## config.mk

```make
export PLATFORM = asap7
export DESIGN_NAME = bpu
export DESIGN_NICKNAME = d
export VERILOG_FILES = /design/src/rtl/bpu.sv
export SDC_FILE = /design/constraint.sdc
export NUM_CORES = 2
export LEC_CHECK = 0
export ABC_CLOCK_PERIOD_IN_PS = 780
export BUFFER_PORTS_ARGS = -buffer_cell BUFx2_ASAP7_75t_R
export CAP_MARGIN = 25
export CORE_MARGIN = 1
export CORE_UTILIZATION = 55
export CORNER = BC
export DETAILED_ROUTE_END_ITERATION = 12
export PLACE_DENSITY = 0.77
export REMOVE_ABC_BUFFERS = 1
export SYNTH_ARGS = -nofsm -noshare
export SYNTH_HDL_FRONTEND = slang
export SYNTH_SLANG_ARGS = --single-unit
```

## constraint.sdc

```tcl
# times in ps, capacitances in fF
create_clock -name clk_in -period 780 [get_ports clk_in]
set_clock_uncertainty 20 [all_clocks]
set_input_delay 39 -clock clk_in [delete_from_list [all_inputs] [get_ports clk_in]]
set_output_delay 39 -clock clk_in [all_outputs]
set_load 1 [all_outputs]
```

## src/rtl/bpu.sv

```systemverilog
// bpu: branch prediction unit for the fetch stage's speculative PC path.
// A direct-mapped BTB with 2-bit saturating counters gives a same-cycle
// taken prediction and target for the fetch PC. Branch resolutions from
// execute are checked for misprediction in the same cycle, which drives a
// redirect, and the table is trained at the following rising edge.
// Optional feature macro: BPU_STATS_EN adds resolved-branch and
// misprediction counters (branch_count_out, mispredict_count_out).
module bpu #(
    parameter int WIDTH   = 32,
    parameter int ENTRIES = 16
) (
    input  logic             clk_in,
    input  logic             rst_in,
    input  logic [WIDTH-1:0] pc_fetch_in,
    output logic             prediction_out,
    output logic [WIDTH-1:0] pc_prediction_out,
    input  logic             resolve_valid_in,
    input  logic [WIDTH-1:0] resolve_pc_in,
    input  logic             resolve_taken_in,
    input  logic [WIDTH-1:0] resolve_target_in,
    input  logic             resolve_pred_in,
    input  logic [WIDTH-1:0] resolve_pred_target_in,
    output logic             flush_out,
`ifdef BPU_STATS_EN
    output logic [WIDTH-1:0] pc_branch_out,
    output logic [31:0]      branch_count_out,
    output logic [31:0]      mispredict_count_out
`else
    output logic [WIDTH-1:0] pc_branch_out
`endif
);

    localparam int IDX  = $clog2(ENTRIES);
    localparam int TAGW = WIDTH - IDX - 2;

    // BTB storage, one element per entry
    logic             valid_q  [ENTRIES];
    logic [TAGW-1:0]  tag_q    [ENTRIES];
    logic [WIDTH-1:0] target_q [ENTRIES];
    logic [1:0]       cnt_q    [ENTRIES];

    // Fetch-side lookup fields
    logic [IDX-1:0]   f_idx;
    logic [TAGW-1:0]  f_tag;
    logic             f_hit;

    // Resolve-side training fields
    logic [IDX-1:0]   r_idx;
    logic [TAGW-1:0]  r_tag;
    logic             r_hit;
    logic             mispredict;

    // Next-state for the single entry written at the resolving edge
    logic             wr_en_d;
    logic [1:0]       cnt_d;
    logic [WIDTH-1:0] target_d;

    // The byte offset bits of the fetch PC never take part in the lookup
    logic             unused_pc_bits;
    assign unused_pc_bits = ^pc_fetch_in[1:0];

    assign f_idx = pc_fetch_in[IDX+1:2];
    assign f_tag = pc_fetch_in[WIDTH-1:IDX+2];
    assign r_idx = resolve_pc_in[IDX+1:2];
    assign r_tag = resolve_pc_in[WIDTH-1:IDX+2];

    // Combinational lookup; outputs are forced low while reset is asserted
    always_comb begin
        f_hit             = valid_q[f_idx] && (tag_q[f_idx] == f_tag);
        prediction_out    = rst_in && f_hit && cnt_q[f_idx][1];
        pc_prediction_out = prediction_out ? target_q[f_idx] : '0;
    end

    // Misprediction detection and corrected PC for the fetch redirect mux
    always_comb begin
        mispredict = resolve_valid_in &&
                     ((resolve_taken_in != resolve_pred_in) ||
                      (resolve_taken_in && resolve_pred_in &&
                       (resolve_target_in != resolve_pred_target_in)));
        flush_out  = rst_in && mispredict;
        if (flush_out) begin
            pc_branch_out = resolve_taken_in ? resolve_target_in
                                             : resolve_pc_in + WIDTH'(4);
        end else begin
            pc_branch_out = '0;
        end
    end

    // Training decision: update a hit in place, allocate only on a taken miss
    always_comb begin
        r_hit    = valid_q[r_idx] && (tag_q[r_idx] == r_tag);
        wr_en_d  = 1'b0;
        cnt_d    = cnt_q[r_idx];
        target_d = target_q[r_idx];
        if (resolve_valid_in) begin
            if (r_hit) begin
                wr_en_d = 1'b1;
                if (resolve_taken_in) begin
                    cnt_d    = (cnt_q[r_idx] == 2'b11) ? 2'b11 : cnt_q[r_idx] + 2'd1;
                    target_d = resolve_target_in;
                end else begin
                    cnt_d    = (cnt_q[r_idx] == 2'b00) ? 2'b00 : cnt_q[r_idx] - 2'd1;
                end
            end else if (resolve_taken_in) begin
                wr_en_d  = 1'b1;
                cnt_d    = 2'b10;
                target_d = resolve_target_in;
            end
        end
    end

    // Table state: async clear to weakly-not-taken, single-entry write per edge
    always_ff @(posedge clk_in or negedge rst_in) begin
        if (!rst_in) begin
            for (int i = 0; i < ENTRIES; i++) begin
                valid_q[i]  <= 1'b0;
                tag_q[i]    <= '0;
                target_q[i] <= '0;
                cnt_q[i]    <= 2'b01;
            end
        end else if (wr_en_d) begin
            valid_q[r_idx]  <= 1'b1;
            tag_q[r_idx]    <= r_tag;
            target_q[r_idx] <= target_d;
            cnt_q[r_idx]    <= cnt_d;
        end
    end

`ifdef BPU_STATS_EN
    logic [31:0] branch_count_q,     branch_count_d;
    logic [31:0] mispredict_count_q, mispredict_count_d;

    // Statistics next-state; both counters wrap naturally at 2^32
    always_comb begin
        branch_count_d     = branch_count_q + (resolve_valid_in ? 32'd1 : 32'd0);
        mispredict_count_d = mispredict_count_q + (flush_out ? 32'd1 : 32'd0);
    end

    // Statistics registers
    always_ff @(posedge clk_in or negedge rst_in) begin
        if (!rst_in) begin
            branch_count_q     <= '0;
            mispredict_count_q <= '0;
        end else begin
            branch_count_q     <= branch_count_d;
            mispredict_count_q <= mispredict_count_d;
        end
    end

    assign branch_count_out     = branch_count_q;
    assign mispredict_count_out = mispredict_count_q;
`endif

endmodule

```

==> reports/metrics.csv <==
metric,value,unit
status,"finished, final reports clean",
dpl ws,88.92,ps
PD cells,5850,mW/mm²
Initial Util,55.15,%
Post-Syn Area,954.8,µm²
Pleak,556.7,nW
total CTS buffers,52,
post-synth top area cell,DFFASRHQNx1,
post-CTS setup buffer count,0,
Core ar.,0.001731,mm²
post-synthesis compound-gate area fraction,27.16,%
final hold violation count,0,
WL M4,6003,µm
worst hold margin,7.428,ps
via count,77400,
Util after Layout,58.53,%
post-synth top area share,38.75,%
total power,5.927,mW
xor/xnor share of the synthesized area,1.445,%
Yosys warnings,1,
synthesized flop and latch total,976,
WS Path Type,input pin to output port,
grt ovf,0,
Worst slew margin,6.100,%
maximum buffer depth of the clock tree,3,
actual slew at the worst max-slew pin,300.5,ps
internal power,3.950,mW
register area share after synthesis,38.75,%
peak supply drop,2.953,mV
"top cells by count, synth","NAND2x1, DFFASRHQNx1, OA211x2",
RSZ-0062 raised after global routing,false,
clock network power share,24.8,%
largest family of logic cells by synthesized area,compound AO/OA/AOI/OAI gates,
largest cells by area after synthesis,"DFFASRHQNx1, NAND2x1, OA211x2",
register share of total power,42.8,%
routed length per instance,3.339,µm
hold crit path type,input pin to flip-flop,
antenna cells,0,
Root Buffer Master,BUFx8,
first-pass GRT wire length,40900,µm
Achievable Freq,1459,MHz
Nets,8349,
drt pass-1 iters,5,
CTS H-tree lvls,2,
detailed placer's ending HPWL,17190,µm
P_sw,1.977,mW
Top Ports,199,
largest net degree at the start of global routing,132,
# clock sinks,976,
combinational share of power,32.5,%
most common cell in the netlist,NAND2x1,
WL M3,13740,µm
post-layout worst setup margin,94.53,ps
Worst Path Arrival,626,ps
CP max stage cell,INVx3,
die area,0.001907,mm²
Final ANT Viol Nets,0,
CP max stage delay,73,ps
ratio of final minimum period to clock period,87.88,%
Post-Syn Area per Cell,0.1286,µm²
ys async rst share,100.0,%
RePlAce Congestion,0.6159,
die width,43.66,µm
"Slew Viols, Final",0,
drt via density,8.953,
worst path required time,721,ps
"CTS clk-pin slew, worst paths",17,ps
# DRC,0,
sw frac,33.35,%
fill count,9049,
number of max-cap violations,0,
fraction of layout cells with a size suffix above 1,29.77,%
Worst-Skew Late Latency,95,ps
simple-gate share of the synthesized area,23.04,%
P&R area growth vs syn,6.124,%
row count,154,
"wirelength, routed",28860,µm
CTS tree,done,
CP Cell Sequence,BUFx5 -> INVx3 -> OA211x2 -> OR3x1 -> OA211x2 -> AO21x1 -> XNOR2x2 -> AND4x1 -> AND5x1 -> AND5x1 -> AND4x1 -> BUFx3 -> OA21x2 -> BUFx2,
max layer used,M7,
library cells used by synthesis,46,
crit end category,output port,
IO Port Bufs,196,
Tmin final,685.5,ps
final setup violation count,0,
GRT Util Overall,17.53,%
Die H,43.66,µm
drt first-iter violations,2672,
Startpoint Class,input pin,
vias in the first global route,65570,
Adder-Cell Fraction of Synth Area,0.01374,%
WL M2,7900,µm
critical path peak fanout,41,
Main synth FF type,DFFASRHQNx1,
Cells after Synth,7427,
## path summary, 6_finish.rpt
path / from / to / slack, ps / cells after the start
min in group asynchronous: rst_in / target_q[245]$_DFFE_PN0P_ / 13 / 6
max in group asynchronous: rst_in / target_q[98]$_DFFE_PN0P_ / 385 / 9
hold reg to reg: cnt_q[20]$_DFFE_PN1P_ / cnt_q[20]$_DFFE_PN1P_ / 19 / 1
setup reg to reg: tag_q[270]$_DFFE_PN0P_ / target_q[82]$_DFFE_PN0P_ / 227 / 13
setup / recovery: pc_fetch_in[3] / pc_prediction_out[17] / 95 / 14
hold / removal: resolve_pc_in[20] / tag_q[170]$_DFFE_PN0P_ / 7 / 5
## sequential cells by signal, indices dropped and copies added, names as in the netlist
register	flops
tag_q	416
cnt_q	32
valid_q	16
target_q	512
## power by group through the flow
stage	clock network (mW)	registers, mW	logic, mW
after floorplan	0	2.53	1.51
after global placement	0	2.57	1.83
after detailed placement	0	2.57	1.85
after CTS	1.46	2.53	1.89
after global routing	1.51	2.55	1.99
final	1.47	2.54	1.92
## area by class of cell
type                            count  area [µm²]  share of cell area [%]
Multi-Input combinational cell   5038       493.4                   48.70
Sequential cell                   976       370.0                   36.51
Clock buffer                       82       20.65                   2.038
Clock inverter                     15       2.143                  0.2115
Inverter                          660       29.06                   2.868
Tap cell                          386       11.26                   1.111
Tie cell                          976       42.69                   4.213
Timing Repair Buffer              512       44.03                   4.346
## metal layers
layer,vias to the layer above,GRT usage (%)
M7,-,0.09855
M6,2,0.003226
M5,25,4.236
M4,803,7.304
M3,8354,35.46
M2,42310,39.25
M1,25910,-
## cell families after synthesis
| family | after synthesis |
|---|---|
| flip-flops | 976 |
| AND/OR/NAND/NOR | 2485 |
| other | 1 |
| XOR/XNOR | 86 |
| buffers and inverters | 1412 |
| adder cells (fa/ha/maj) | 1 |
| AO/OA/AOI/OAI | 2466 |
## critical path: cells and delay by family
kind,cells,cell delay [ps]
buffers and inverters,4,156
AOI/OAI and AO/OA,4,140
and+or+nand+nor,5,158
xor gates and xnor gates,1,25
## layout by cell type (no fill, tap or decap), drive strengths merged, types with 52 or more instances in the layout
cell       netlist  final
INV            660    672
XNOR2           57     57
AND3           430    430
TIEHI            1    976
OR3            266    266
NOR2           168    168
DFFASRHQN      976    976
OA21           775    775
OA211          879    879
OR4             52     52
AO21           668    668
NAND2         1464   1464
BUF            752    594
## repair_timing
item / 4_1_cts / 5_1_grt
resized for setup: 0 / 0
endpoints found under the hold margin: 1068 / 0
hold buffers: 154 / 0
## through the flow
stage | setup TNS, ps | instance area [µm²] | cells
floorplan | -26126 | 934.8 | 7650
global placement | 0 | 977.2 | 8386
detailed placement | 0 | 978.6 | 8392
CTS | 0 | 1013 | 8643
global route | 0 | 1013 | 8645
finish | 0 | 1013 | 8645
Power figures use the tool's default switching activity.
